`src/rtl/dmem_arbiter.sv`:
```
// dmem_arbiter: shares one data memory between the core load/store path and
// the loader/debug port. Grants are combinational in the request cycle; a read
// grant holds the memory for MEM_LAT cycles and returns data with a one-cycle
// rvalid pulse. Optional statistics counters are built when DMEM_ARB_STATS_EN
// is defined; otherwise the stat_* outputs are tied to zero.
module dmem_arbiter #(
  parameter int unsigned ADDR_W  = 32,
  parameter int unsigned DATA_W  = 32,
  parameter int unsigned MEM_LAT = 1
) (
  input  logic              clk,
  input  logic              reset_n,
  input  logic              c_req,
  input  logic              c_we,
  input  logic [ADDR_W-1:0] c_addr,
  input  logic [DATA_W-1:0] c_wdata,
  output logic              c_gnt,
  output logic              c_rvalid,
  output logic [DATA_W-1:0] c_rdata,
  output logic              c_stall,
  input  logic              l_req,
  input  logic              l_we,
  input  logic              l_lock,
  input  logic [ADDR_W-1:0] l_addr,
  input  logic [DATA_W-1:0] l_wdata,
  output logic              l_gnt,
  output logic              l_rvalid,
  output logic [DATA_W-1:0] l_rdata,
  output logic              mem_en,
  output logic              mem_we,
  output logic [ADDR_W-1:0] mem_addr,
  output logic [DATA_W-1:0] mem_wdata,
  input  logic [DATA_W-1:0] mem_rdata,
  output logic [15:0]       stat_core_gnt,
  output logic [15:0]       stat_ldr_gnt,
  output logic [15:0]       stat_conflict
);

  localparam int unsigned CNT_W = 3;

  typedef enum logic {IDLE, RD_WAIT} state_t;

  state_t             state_q;
  logic               owner_ldr_q;
  logic               last_ldr_q;
  logic [CNT_W-1:0]   cnt_q;
  logic [DATA_W-1:0]  c_rdata_q;
  logic [DATA_W-1:0]  l_rdata_q;

  logic               arb_en;
  logic               win_core;
  logic               win_ldr;
  logic               rd_done;

  // Arbitration: round-robin on conflict, loader keeps the slot while locked
  always_comb begin
    arb_en   = reset_n && (state_q == IDLE);
    win_core = 1'b0;
    win_ldr  = 1'b0;
    if (arb_en) begin
      if (c_req && l_req) begin
        win_core = last_ldr_q && !l_lock;
        win_ldr  = !win_core;
      end else begin
        win_core = c_req;
        win_ldr  = l_req;
      end
    end
  end

  // Memory command and grant outputs for the winning port
  always_comb begin
    c_gnt     = win_core;
    l_gnt     = win_ldr;
    mem_en    = win_core || win_ldr;
    mem_we    = 1'b0;
    mem_addr  = '0;
    mem_wdata = '0;
    if (win_core) begin
      mem_we    = c_we;
      mem_addr  = c_addr;
      mem_wdata = c_wdata;
    end else if (win_ldr) begin
      mem_we    = l_we;
      mem_addr  = l_addr;
      mem_wdata = l_wdata;
    end
  end

  // Read return: data passes straight through in the rvalid cycle, then holds
  always_comb begin
    rd_done  = reset_n && (state_q == RD_WAIT) && (cnt_q == '0);
    c_rvalid = rd_done && !owner_ldr_q;
    l_rvalid = rd_done && owner_ldr_q;
    c_rdata  = c_rvalid ? mem_rdata : c_rdata_q;
    l_rdata  = l_rvalid ? mem_rdata : l_rdata_q;
    c_stall  = (c_req && !c_gnt) || ((state_q == RD_WAIT) && !owner_ldr_q);
  end

  // FSM: cnt_q counts the wait cycles still left before the data cycle
  always_ff @(posedge clk or negedge reset_n) begin
    if (!reset_n) begin
      state_q     <= IDLE;
      owner_ldr_q <= 1'b0;
      last_ldr_q  <= 1'b1;
      cnt_q       <= '0;
      c_rdata_q   <= '0;
      l_rdata_q   <= '0;
    end else begin
      if (c_rvalid) c_rdata_q <= mem_rdata;
      if (l_rvalid) l_rdata_q <= mem_rdata;
      case (state_q)
        IDLE: begin
          if (mem_en) begin
            last_ldr_q <= win_ldr;
            if (!mem_we) begin
              state_q     <= RD_WAIT;
              owner_ldr_q <= win_ldr;
              cnt_q       <= CNT_W'(MEM_LAT - 1);
            end
          end
        end
        RD_WAIT: begin
          if (cnt_q == '0) state_q <= IDLE;
          else             cnt_q   <= cnt_q - 1'b1;
        end
        default: state_q <= IDLE;
      endcase
    end
  end

`ifdef DMEM_ARB_STATS_EN
  logic [15:0] core_cnt_q;
  logic [15:0] ldr_cnt_q;
  logic [15:0] conf_cnt_q;

  // Saturating grant and conflict counters
  always_ff @(posedge clk or negedge reset_n) begin
    if (!reset_n) begin
      core_cnt_q <= '0;
      ldr_cnt_q  <= '0;
      conf_cnt_q <= '0;
    end else begin
      if (c_gnt && (core_cnt_q != 16'hFFFF)) core_cnt_q <= core_cnt_q + 16'd1;
      if (l_gnt && (ldr_cnt_q != 16'hFFFF))  ldr_cnt_q  <= ldr_cnt_q + 16'd1;
      if (arb_en && c_req && l_req && (conf_cnt_q != 16'hFFFF))
        conf_cnt_q <= conf_cnt_q + 16'd1;
    end
  end

  assign stat_core_gnt = core_cnt_q;
  assign stat_ldr_gnt  = ldr_cnt_q;
  assign stat_conflict = conf_cnt_q;
`else
  assign stat_core_gnt = '0;
  assign stat_ldr_gnt  = '0;
  assign stat_conflict = '0;
`endif

endmodule
```
`config.mk`:
```
export PLATFORM = ihp-sg13g2
export DESIGN_NAME = dmem_arbiter
export DESIGN_NICKNAME = d
export VERILOG_FILES = /design/src/rtl/dmem_arbiter.sv
export SDC_FILE = /design/constraint.sdc
export NUM_CORES = 1
export LEC_CHECK = 0
export BUFFER_PORTS_ARGS = -buffer_cell sg13g2_buf_2
export CAP_MARGIN = 0
export CORE_MARGIN = 20
export CORE_UTILIZATION = 37
export CTS_CLUSTER_SIZE = 5
export DETAILED_ROUTE_END_ITERATION = 10
export GPL_TIMING_DRIVEN = 0
export PLACE_DENSITY = 0.78
export SYNTH_ARGS = -nofsm -noshare
export SYNTH_HDL_FRONTEND = slang
export SYNTH_SLANG_ARGS = --single-unit
```
`constraint.sdc`:
```
create_clock -name clk -period 1 [get_ports clk]
set_input_delay 0.2 -clock clk [delete_from_list [all_inputs] [get_ports clk]]
set_output_delay 0.2 -clock clk [all_outputs]
set_load 0.05 [all_outputs]
```
==> summary.md, run 1 <==
| Metric | Value |
|---|---|
| Instance count after placement with tap cells included | `around 750` |
| Number of non-filler instances in the completed layout | `889` |
| Floorplan Core Area | `between 15000 and 20000 um2` |
| Share of layout cells above drive strength 1 | `between 60% and 70%` |
| Failing checks | `max-fanout violations, negative setup slack` |
| Inserted Clock Buffers | `17` |
| Worst IR drop on VDD | `between 10000 and 15000 uV` |
| Minimum clock period | `1.77 ns` |
| Metal2 WL | `between 20 and 25 mm` |
| Detailed Route Iter0 Violations | `~530` |
| Detailed-routing iteration count for the pre-antenna-repair pass | `5` |
| Power per unit of standard cell area | `between 1000 and 1500 nW/um2` |
| Port bufs | `301` |
| Estimated wirelength of the detail-placed design | `roughly 22 mm` |
| Final setup violation count | `roughly 210` |
| Total standard cell area after synthesis | `between 6000 and 7000 um2` |
| Worst setup slack after layout | `-0.765 ns` |
| Total Wirelength | `around 39 mm` |
| Vias in the first global route | `slightly above 5k` |
| Kind of critical path | `flip-flop to output pin` |
| Share of synthesized area occupied by flip-flops and latches | `51.0%` |
| Proportion of netlist area held by the largest area contributor | `51.0%` |
| CTS H-Tree Depth | `4` |
| Clock-pin slew on the worst setup and hold paths | `approximately 0.04 ns` |
| Clock skew after layout | `0.0114 ns` |
| Max clock buf depth | `2` |
| Warnings, synthesis | `1` |
| Worst EP required | `approximately 0.80 ns` |
| Total number of clock tree sinks | `70` |
| Fraction of the mapped netlist area in compound gates | `around 12%` |
| Xor and xnor fraction of the mapped netlist area | `0%` |
| Number of different library cells in the post-synthesis netlist | `25` |
| Residual overflow from global routing | `0` |
| Number of max-fanout violations in the final report | `1` |
| Data arrival time of the worst path | `1.57 ns` |
| Category of the worst setup path capture point | `output pin` |
| Ratio of final minimum period to clock period | `177%` |
| Number of nets with antenna violations after routing | `0` |
| Ys flop type | `sg13g2_dfrbpq_1` |
| Simple-gate portion of the synthesized area | `under 10%` |
| Starting density of the core | `between 30% and 40%` |
| Routed wire length per instance | `approximately 44 um` |
| Unrepaired setup endpoints after global routing | `yes` |
| Worst Setup Start Kind | `flip-flop` |
| Latest clock arrival within the worst-skew pair | `about 0.35 ns` |
| Run status | `complete, but fails checks` |
| CTS tree | `built` |
| Synthesized instance count | `between 300 and 400` |
| Dominant combinational cell family by area after synthesis | `multiplexers` |
| Die Y-Extent | `175 um` |
| Die width | `around 170 um` |
| Post-synthesis register bit count | `70` |
| Slew Limit Headroom | `89.0%` |
| Metal3 Routed Length | `between 10 and 15 mm` |
| PnR Total Power | `0.0207 W` |
| Count of standard-cell rows | `34` |
| Metal4 routed WL | `4.31 mm` |
| Layout-stage area growth over the synthesis result | `133%` |
| Net total in the final layout | `1043` |
| Fmax | `~570 MHz` |
| Max FO, Critical Path | `8` |
| Number of well taps | `0` |
| Weighted congestion at the end of routability-driven global placement | `about 0.66` |
| Post-DR vias/cell | `between 6 and 7` |
| Cell accounting for the most synthesized area | `sg13g2_dfrbpq_1` |
| Top post-synthesis cells by count | `sg13g2_dfrbpq_1, sg13g2_inv_1, sg13g2_mux2_1` |
| Leakage power figure | `between 300 and 400 nW` |
| Setup slack after placement | `-1.24 ns` |
| Fraction of synthesized area in multiplexers | `about 18%` |
| Top Ports | `350` |
| Global-route wire length before repair | `about 48 mm` |
| Initial antenna violation count | `0` |
| Max Cap Violations | `0` |
| Die Area | `between 30000 and 40000 um2` |
| Final-report hold violation count | `0` |
| Total Routing Usage GR | `between 10% and 20%` |
| Pin count of the biggest net entering global routing | `17` |
| Transition at the pin with the smallest max-transition slack | `around 0.28 ns` |
| DRC violation count after routing | `0` |
| Root cell of the clock tree | `sg13g2_buf_4` |
| Post-route worst hold slack | `between 0.09 and 0.1 ns` |
| Via count | `5459` |
| Number of buffers inserted for hold repair after clock tree synthesis | `0` |
| Final antenna diode count | `0` |
| Total Negative Setup Slacks | `-107.54 ns` |
| Average footprint of a synthesized cell | `roughly 18 um2` |
| Number of pins with negative max-slew slack in the final report | `0` |
| Worst hold path type | `primary input to flip-flop` |
| Biggest area contributors in the synthesized netlist | `sg13g2_dfrbpq_1, sg13g2_mux2_1, sg13g2_a22oi_1, sg13g2_inv_1, sg13g2_buf_1` |
metrics by stage:
stage	util [%]	area, um2
floorplan	-	7640
global placement	60.0	10400
detailed placement	61.4	10600
CTS	85.7	14800
global route	90.6	15600
finish	90.6	15600
critical path, stage by stage, from the launching register on:
cell,delay (ns)
sg13g2_dfrbpq_2,0.20
sg13g2_buf_2,0.09
sg13g2_nor2b_2,0.10
sg13g2_and3_1,0.17
sg13g2_buf_8,0.11
sg13g2_buf_16,0.08
sg13g2_buf_16,0.07
sg13g2_buf_16,0.07
sg13g2_buf_16,0.07
sg13g2_a22oi_1,0.11
sg13g2_inv_2,0.07
sg13g2_buf_8,0.10
layer usage:
metal | global-route usage (%) | share of wire (%)
Metal2 | 39.8 | 51
Metal3 | 19.7 | 37
Metal4 | 1.53 | 11
Metal5 | 0.333 | 0.28
worst paths after layout:
check / startpoint / end / slack (ns) / cells after the start
min in group asynchronous: reset_n / cnt_q[0] / 0.21 / 2
worst max-delay path: state_q / mem_wdata[13] / -0.77 / 11
max in group asynchronous: reset_n / l_rdata_q[16] / 0.08 / 4
worst max register to register: state_q / cnt_q[0] / -0.34 / 9
worst min-delay path: mem_rdata[5] / c_rdata_q[5] / 0.1 / 2
worst min register to register: cnt_q[1] / cnt_q[1] / 0.34 / 2
placed cells by master (no fill, tap or decap), types with 2 or more instances in the layout:
cell,count
sg13g2_buf_1,101
sg13g2_buf_2,198
sg13g2_buf_4,5
sg13g2_inv_1,14
sg13g2_dfrbpq_1,65
sg13g2_buf_16,45
sg13g2_mux2_2,64
sg13g2_a21oi_2,2
sg13g2_inv_8,2
sg13g2_mux2_1,2
sg13g2_o21ai_1,7
sg13g2_a22oi_1,64
sg13g2_and2_1,2
sg13g2_a221oi_1,3
sg13g2_buf_8,182
sg13g2_inv_2,64
sg13g2_tielo,48
sg13g2_dfrbpq_2,5
sg13g2_nand2_2,4
cell type report:
| class | instances | area, um2 |
|---|---|---|
| multi-input combinational | 159 | 2340 |
| clock inverter | 10 | 54.4 |
| timing repair buffer | 441 | 7380 |
| fill | 314 | 1630 |
| inverter | 71 | 533 |
| clock buffer | 22 | 428 |
| buffer | 68 | 1130 |
| sequential | 70 | 3440 |
| tie | 48 | 348 |
power breakdown:
group	internal, W	switching, W	total [W]
clock network	0.00129	0.000977	0.00227
registers	0.00544	0.000353	0.00580
logic	0.00653	0.00611	0.0126
total	0.0133	0.00744	0.0207
cell families (layout without fill, tap and decap cells):
family / count (synthesis) / count (layout)
compound gates: 77 / 77
flops: 70 / 70
mux: 66 / 66
other cells: 1 / 48
buf+inv: 143 / 612
simple gates: 16 / 16
what timing repair did:
action                                  in CTS  in global routing
setup buffers                               76                 71
resized for setup                          401                101
endpoints found under the setup margin     213                213
cloned                                       0                  0
pin swaps                                   38                 29
state kept, by name (all words and copies together) (netlist names):
signal / count
cnt_q: 3
l_rdata_q: 32
last_ldr_q: 1
owner_ldr_q: 1
state_q: 1
c_rdata_q: 32
Note: power is estimated with default switching activity, not from simulation.
==> run 2, diff against run 1 <==
--- a/config.mk
+++ b/config.mk
@@ -8,11 +8,12 @@
 export BUFFER_PORTS_ARGS = -buffer_cell sg13g2_buf_2
 export CAP_MARGIN = 0
 export CORE_MARGIN = 20
-export CORE_UTILIZATION = 37
+export CORE_UTILIZATION = 38
+export CTS_BUF_LIST = sg13g2_buf_4
 export CTS_CLUSTER_SIZE = 5
 export DETAILED_ROUTE_END_ITERATION = 10
 export GPL_TIMING_DRIVEN = 0
-export PLACE_DENSITY = 0.78
+export PLACE_DENSITY = 0.9
 export SYNTH_ARGS = -nofsm -noshare
 export SYNTH_HDL_FRONTEND = slang
 export SYNTH_SLANG_ARGS = --single-unit
==> summary.md, run 2 (same netlist as run 1, synthesis figures left out) <==
| Metric | Value |
|---|---|
| Run status | `complete, but fails checks` |
| Failing checks | `max-fanout violations, negative setup slack` |
| Max Cap Violations | `0 (unchanged)` |
| End-of-flow core utilization | `91.4% (+0.82 points)` |
| Transition at the pin with the smallest max-transition slack | `0.308 ns (+0.0314 ns)` |
| Post-DR vias/cell | `6.03 (-1.8%)` |
| CTS H-Tree Depth | `4 (unchanged)` |
| Worst hold path type | `primary input to flip-flop` |
| Vias in the first global route | `5053 (-0.86%)` |
| Estimated wirelength of the detail-placed design | `21.8 mm (-1.9%)` |
| Total number of clock tree sinks | `70 (unchanged)` |
| Global-route wire length before repair | `47.6 mm (about the same)` |
| Clock skew after layout | `0.0148 ns (+0.00342 ns)` |
| Clock-pin slew on the worst setup and hold paths | `0.06 ns (+0.02 ns)` |
| Root cell of the clock tree | `sg13g2_buf_4` |
| Net total in the final layout | `1049 (+0.58%)` |
| PnR Total Power | `0.0198 W (-4.2%)` |
| Top library cells by usage in the layout, fill and taps aside | `sg13g2_buf_2, sg13g2_buf_8, sg13g2_buf_1` |
| Detailed-routing iteration count for the pre-antenna-repair pass | `4 (-1)` |
| Die width | `173 um (-1.0%)` |
| Worst IR drop on VDD | `37900 uV (+230%)` |
| Die Y-Extent | `173 um (-1.0%)` |
| Detailed Route Iter0 Violations | `546 (+3.6%)` |
| Pin count of the biggest net entering global routing | `17 (unchanged)` |
| DRC violation count after routing | `0 (unchanged)` |
| Category of the worst setup path capture point | `output pin` |
| Cell count of the worst reg-to-reg path | `9 (unchanged)` |
| Fmax | `577 MHz (+1.8%)` |
| Top Ports | `350 (unchanged)` |
| Unrepaired setup endpoints after global routing | `yes` |
| Data arrival time of the worst path | `1.53 ns (-0.04 ns)` |
| Most common cell after layout, fill and taps aside | `sg13g2_buf_2` |
| Slew Limit Headroom | `87.7% (-1.3 points)` |
| Power per unit of standard cell area | `1270 nW/um2 (-3.7%)` |
| Number of nets with antenna violations after routing | `0 (unchanged)` |
| Die Area | `29900 um2 (-2.0%)` |
| Kind of critical path | `flip-flop to output pin` |
| Worst setup slack after layout | `-0.734 ns (+0.0312 ns)` |
| Port bufs | `301 (unchanged)` |
| Total Routing Usage GR | `15.0% (+0.33 points)` |
| Register cell area after layout | `3430 um2 (-0.11%)` |
| CTS tree | `built` |
| Min-Delay Path Depth | `2 (unchanged)` |
| Residual overflow from global routing | `0 (unchanged)` |
| Leakage power figure | `378 nW (-4.2%)` |
| Total Wirelength | `39.0 mm (-1.1%)` |
| Largest registers | `c_rdata_q x32, l_rdata_q x32, cnt_q x3` |
| Number of well taps | `0 (unchanged)` |
| Fill cell count | `315 (+0.32%)` |
| Inserted Clock Buffers | `17 (unchanged)` |
| Floorplan Core Area | `17000 um2 (-1.4%)` |
| Multi-input gate area | `2320 um2 (-0.54%)` |
| Routed wire length per instance | `43.6 um (-1.8%)` |
| Via count | `5398 (-1.1%)` |
| Starting density of the core | `39.5% (+0.56 points)` |
| Final setup violation count | `204 (-0.49%)` |
| Latest clock arrival within the worst-skew pair | `0.29 ns (-0.06 ns)` |
| Number of buffers inserted for hold repair after clock tree synthesis | `0 (unchanged)` |
| Max FO, Critical Path | `8 (unchanged)` |
| Final-report hold violation count | `0 (unchanged)` |
| Share of layout cells above drive strength 1 | `63.9% (-0.77 points)` |
| Initial antenna violation count | `0 (unchanged)` |
| Final antenna diode count | `0 (unchanged)` |
| Number of max-fanout violations in the final report | `1 (unchanged)` |
| Weighted congestion at the end of routability-driven global placement | `0.647 (-1.3%)` |
| Max clock buf depth | `2 (unchanged)` |
| Number of pins with negative max-slew slack in the final report | `0 (unchanged)` |
| Layout-stage area growth over the synthesis result | `131%` |
| Worst Setup Start Kind | `flip-flop` |
| Minimum clock period | `1.73 ns (-0.0312 ns)` |
| Ratio of final minimum period to clock period | `173% (-3.1 points)` |
| Worst EP required | `0.80 ns (about the same)` |
| Count of standard-cell rows | `34 (unchanged)` |
-- run 2: cell count changes in the layout (fill, tap and decap cells not counted), moves of 2 or more --
cell and change:
sg13g2_buf_4 +14, sg13g2_buf_8 -14, sg13g2_inv_1 +5, sg13g2_dfrbpq_1 +2
sg13g2_dfrbpq_2 -2, sg13g2_inv_4 +2, sg13g2_inv_8 -2
-- run 2: critical path, cell delays in order, from the launching register on --
cell,delay [ns]
sg13g2_dfrbpq_2,0.24
sg13g2_inv_4,0.04
sg13g2_nor4_2,0.15
sg13g2_nand3b_1,0.21
sg13g2_buf_8,0.15
sg13g2_buf_16,0.08
sg13g2_buf_16,0.08
sg13g2_mux2_2,0.17
sg13g2_buf_8,0.11
-- run 2: metrics by stage --
step,setup slack [ns],hold WS [ns],cells,instance area (um2),TNS (ns)
2_1_floorplan,-0.136,0.269,420,7640,-8.85
3_3_place_gp,-1.14,0.282,721,10400,-197.60
3_5_place_dp,-1.41,0.291,755,10600,-161.04
4_1_cts,-0.607,0.141,862,14900,-84.57
5_1_grt,-0.821,0.125,895,15600,-122.69
6_report,-0.734,0.158,895,15600,-108.30
-- run 2: timing repair --
action	CTS	global route
setup buffers	80	87
setup endpoints to repair	202	205
pin swaps	60	40
resized for setup	411	80
-- run 2: final cells by class --
cell class,instances,area share [%]
timing repair buffer,449,48.5
buffer,66,6.79
multi-input combinational,159,14.9
inverter,71,3.33
clock buffer,17,1.59
clock inverter,15,0.525
tie,48,2.24
sequential,70,22.1
-- run 2: final timing paths --
path	from	to	slack (ns)
max reg2reg	state_q	c_rdata_q[31]	-0.43
max	state_q	c_rdata[2]	-0.73
min reg2reg	cnt_q[2]	cnt_q[2]	0.33
min	mem_rdata[10]	c_rdata_q[10]	0.16
max in group asynchronous	reset_n	c_rdata_q[19]	0.31
min in group asynchronous	reset_n	cnt_q[0]	0.28
-- run 2: power breakdown --
part	internal [W]	switching [W]	total, W
logic	0.00651	0.00605	0.0126
clock network	0.000666	0.000821	0.00149
registers	0.00543	0.000357	0.00579
total	0.0126	0.00723	0.0198
-- run 2: per-layer routing --
layer	routed length [um]	track usage (%)	vias to the layer above
Metal5	95	0	-
Metal4	3770	1.95	13
Metal3	15000	21.1	419
Metal2	20200	39.6	2702
Metal1	-	-	2264
==> run 3, diff against run 2 <==
--- a/config.mk
+++ b/config.mk
@@ -8,12 +8,13 @@
 export BUFFER_PORTS_ARGS = -buffer_cell sg13g2_buf_2
 export CAP_MARGIN = 0
 export CORE_MARGIN = 20
-export CORE_UTILIZATION = 38
-export CTS_BUF_LIST = sg13g2_buf_4
+export CORE_UTILIZATION = 37
+export CTS_BUF_LIST = sg13g2_buf_16
 export CTS_CLUSTER_SIZE = 5
 export DETAILED_ROUTE_END_ITERATION = 10
 export GPL_TIMING_DRIVEN = 0
-export PLACE_DENSITY = 0.9
+export PLACE_DENSITY = 0.88
+export SKIP_CTS_REPAIR_TIMING = 1
 export SYNTH_ARGS = -nofsm -noshare
 export SYNTH_HDL_FRONTEND = slang
 export SYNTH_SLANG_ARGS = --single-unit
==> summary.md, run 3 (same netlist as run 1, synthesis figures left out) <==
| Metric | Value |
|---|---|
| Run status | `complete, but fails checks` |
| Failing checks | `max-fanout violations, negative setup slack` |
| Post-DR vias/cell | `6.01 (-0.34%)` |
| CTS tree | `built` |
| Most common cell after layout, fill and taps aside | `sg13g2_buf_2` |
| Minimum clock period | `1.65 ns (-0.0796 ns)` |
| Cell mode on critical path | `sg13g2_buf_8` |
| Max Cap Violations | `0 (unchanged)` |
| Category of the worst setup path capture point | `output pin` |
| CP max-delay cell | `sg13g2_dfrbpq_2` |
| Top library cells by usage in the layout, fill and taps aside | `sg13g2_buf_2, sg13g2_buf_8, sg13g2_buf_1` |
| Estimated wirelength of the detail-placed design | `21.5 mm (-1.5%)` |
| Largest registers | `c_rdata_q x32, l_rdata_q x32, cnt_q x3` |
| Number of pins with negative max-slew slack in the final report | `0 (unchanged)` |
| Final setup violation count | `205 (+0.49%)` |
| Initial antenna violation count | `0 (unchanged)` |
| Final antenna diode count | `0 (unchanged)` |
| Count of standard-cell rows | `34 (unchanged)` |
| Transition at the pin with the smallest max-transition slack | `0.273 ns (-0.0351 ns)` |
| Final instance area | `14800 um2 (-4.8%)` |
| Worst EP required | `0.80 ns (about the same)` |
| Latest clock arrival within the worst-skew pair | `0.22 ns (-0.07 ns)` |
| Slew Limit Headroom | `89.1% (+1.4 points)` |
| Floorplan Core Area | `17300 um2 (+1.4%)` |
| Detailed Route Iter0 Violations | `498 (-8.8%)` |
| Die width | `175 um (+1.0%)` |
| Share of layout cells above drive strength 1 | `61.3% (-2.7 points)` |
| DRC violation count after routing | `0 (unchanged)` |
| Max clock buf depth | `2 (unchanged)` |
| Root cell of the clock tree | `sg13g2_buf_16` |
| Die Area | `30600 um2 (+2.1%)` |
| FF-to-FF setup slack | `-0.32 ns (+0.11 ns)` |
| Die Y-Extent | `175 um (+1.0%)` |
| Detailed-routing iteration count for the pre-antenna-repair pass | `5 (+1)` |
| Number of well taps | `0 (unchanged)` |
| Post-route worst hold slack | `0.173 ns (+0.0149 ns)` |
| Weighted congestion at the end of routability-driven global placement | `0.634 (-2.0%)` |
| Inserted Clock Buffers | `17 (unchanged)` |
| Clock skew after layout | `0.00906 ns (-0.00572 ns)` |
| Startpoint of the most critical register-to-register path | `state_q` |
| Power per unit of standard cell area | `1410 nW/um2 (+10%)` |
| Layout-stage area growth over the synthesis result | `120%` |
| Net total in the final layout | `1011 (-3.6%)` |
| Max FO, Critical Path | `8 (unchanged)` |
| Top Ports | `350 (unchanged)` |
| Largest stage delay on the critical path | `0.21 ns (-0.03 ns)` |
| Start point of the critical path | `state_q` |
| Number of non-filler instances in the completed layout | `857 (-4.2%)` |
| Worst reg2reg endpoint | `c_rdata_q[15]` |
| Residual overflow from global routing | `0 (unchanged)` |
| CTS H-Tree Depth | `4 (unchanged)` |
| Fill cell count | `386 (+23%)` |
| Data arrival time of the worst path | `1.45 ns (-0.08 ns)` |
| Port bufs | `301 (unchanged)` |
| Ratio of final minimum period to clock period | `165% (-8.0 points)` |
| Total Routing Usage GR | `10.8% (-4.2 points)` |
| Worst hold path type | `primary input to asynchronous set/reset pin` |
| Kind of critical path | `flip-flop to output pin` |
| Total number of clock tree sinks | `70 (unchanged)` |
| Cell count of the worst reg-to-reg path | `8 (-1)` |
| Instance count after placement with tap cells included | `754 (-0.13%)` |
| Number of max-fanout violations in the final report | `1 (unchanged)` |
| CP cell instances | `buf_2 > nor2b_2 > nand2_2 > a21oi_2 > buf_8 > buf_16 > buf_8 > buf_16 > buf_8 > a22oi_1 > inv_2 > buf_8` |
| Pin count of the biggest net entering global routing | `17 (unchanged)` |
| Via count | `5151 (-4.6%)` |
| Final-report hold violation count | `0 (unchanged)` |
| Worst IR drop on VDD | `14400 uV (-62%)` |
| Worst Setup Start Kind | `flip-flop` |
| Routed wire length per instance | `41.8 um (-4.3%)` |
| CP endpoint | `mem_addr[15]` |
| Fmax | `604 MHz (+4.8%)` |
| Number of nets with antenna violations after routing | `0 (unchanged)` |
| Setup slack after placement | `-1.38 ns (+0.0267 ns)` |
| Starting density of the core | `38.9% (-0.56 points)` |
| Unrepaired setup endpoints after global routing | `yes` |
| Total Wirelength | `35.8 mm (-8.3%)` |
| Vias in the first global route | `4201 (-17%)` |
| Clock-pin slew on the worst setup and hold paths | `0.02 ns (-0.04 ns)` |
| DP Area | `10600 um2 (about the same)` |
| Worst setup slack after layout | `-0.655 ns (+0.0796 ns)` |
| Global-route wire length before repair | `35.4 mm (-26%)` |
| Leakage power figure | `418 nW (+11%)` |
-- run 3: cell type report --
class / instances / area (um2) / share of cell area (%)
sequential: 70 / 3430 / 23.2
timing repair buffer: 405 / 6190 / 41.8
buffer: 72 / 1140 / 7.68
clock inverter: 15 / 81.6 / 0.551
multi-input combinational: 159 / 2330 / 15.7
clock buffer: 17 / 771 / 5.20
inverter: 71 / 523 / 3.53
tie: 48 / 348 / 2.35
-- run 3: critical path, delay by kind of cell (launching register included) --
kind,cells,cell delay [ns]
flops,1,0.21
buf+inv,8,0.66
simple gates,2,0.17
compound gates,2,0.20
-- run 3: layer usage --
layer   vias up  track usage (%)  routed length [um]
Metal2     2586             26.8               18800
Metal4       12                0                2490
Metal5        -                0                 170
Metal3      364             17.4               14300
Metal1     2189                -                   -
-- run 3: per-stage QoR --
step / util, % / total power [W] / setup TNS (ns)
floorplan: - / 0.0109 / -8.85
global placement: 60.0 / 0.0128 / -198.57
detailed placement: 61.4 / 0.0130 / -175.97
CTS: 66.3 / 0.0166 / -162.06
global route: 85.8 / 0.0213 / -104.65
finish: 85.8 / 0.0208 / -92.11
-- run 3: worst min path at each step --
stage,start,endpoint,slack [ns],cells past startpoint
2_1_floorplan,cnt_q[2],cnt_q[2],0.27,2
3_5_place_dp,cnt_q[2],cnt_q[2],0.29,2
4_1_cts,mem_rdata[16],c_rdata_q[16],0.19,2
5_1_grt,reset_n,state_q,0.16,1
6_report,reset_n,state_q,0.17,1
3_3_place_gp,cnt_q[2],cnt_q[2],0.28,2
-- run 3: power by group --
group	internal (W)	total [W]	switching, W
Combinational	0.00565	0.0114	0.00578
Sequential	0.00545	0.00581	0.000355
Clock	0.00250	0.00360	0.00111
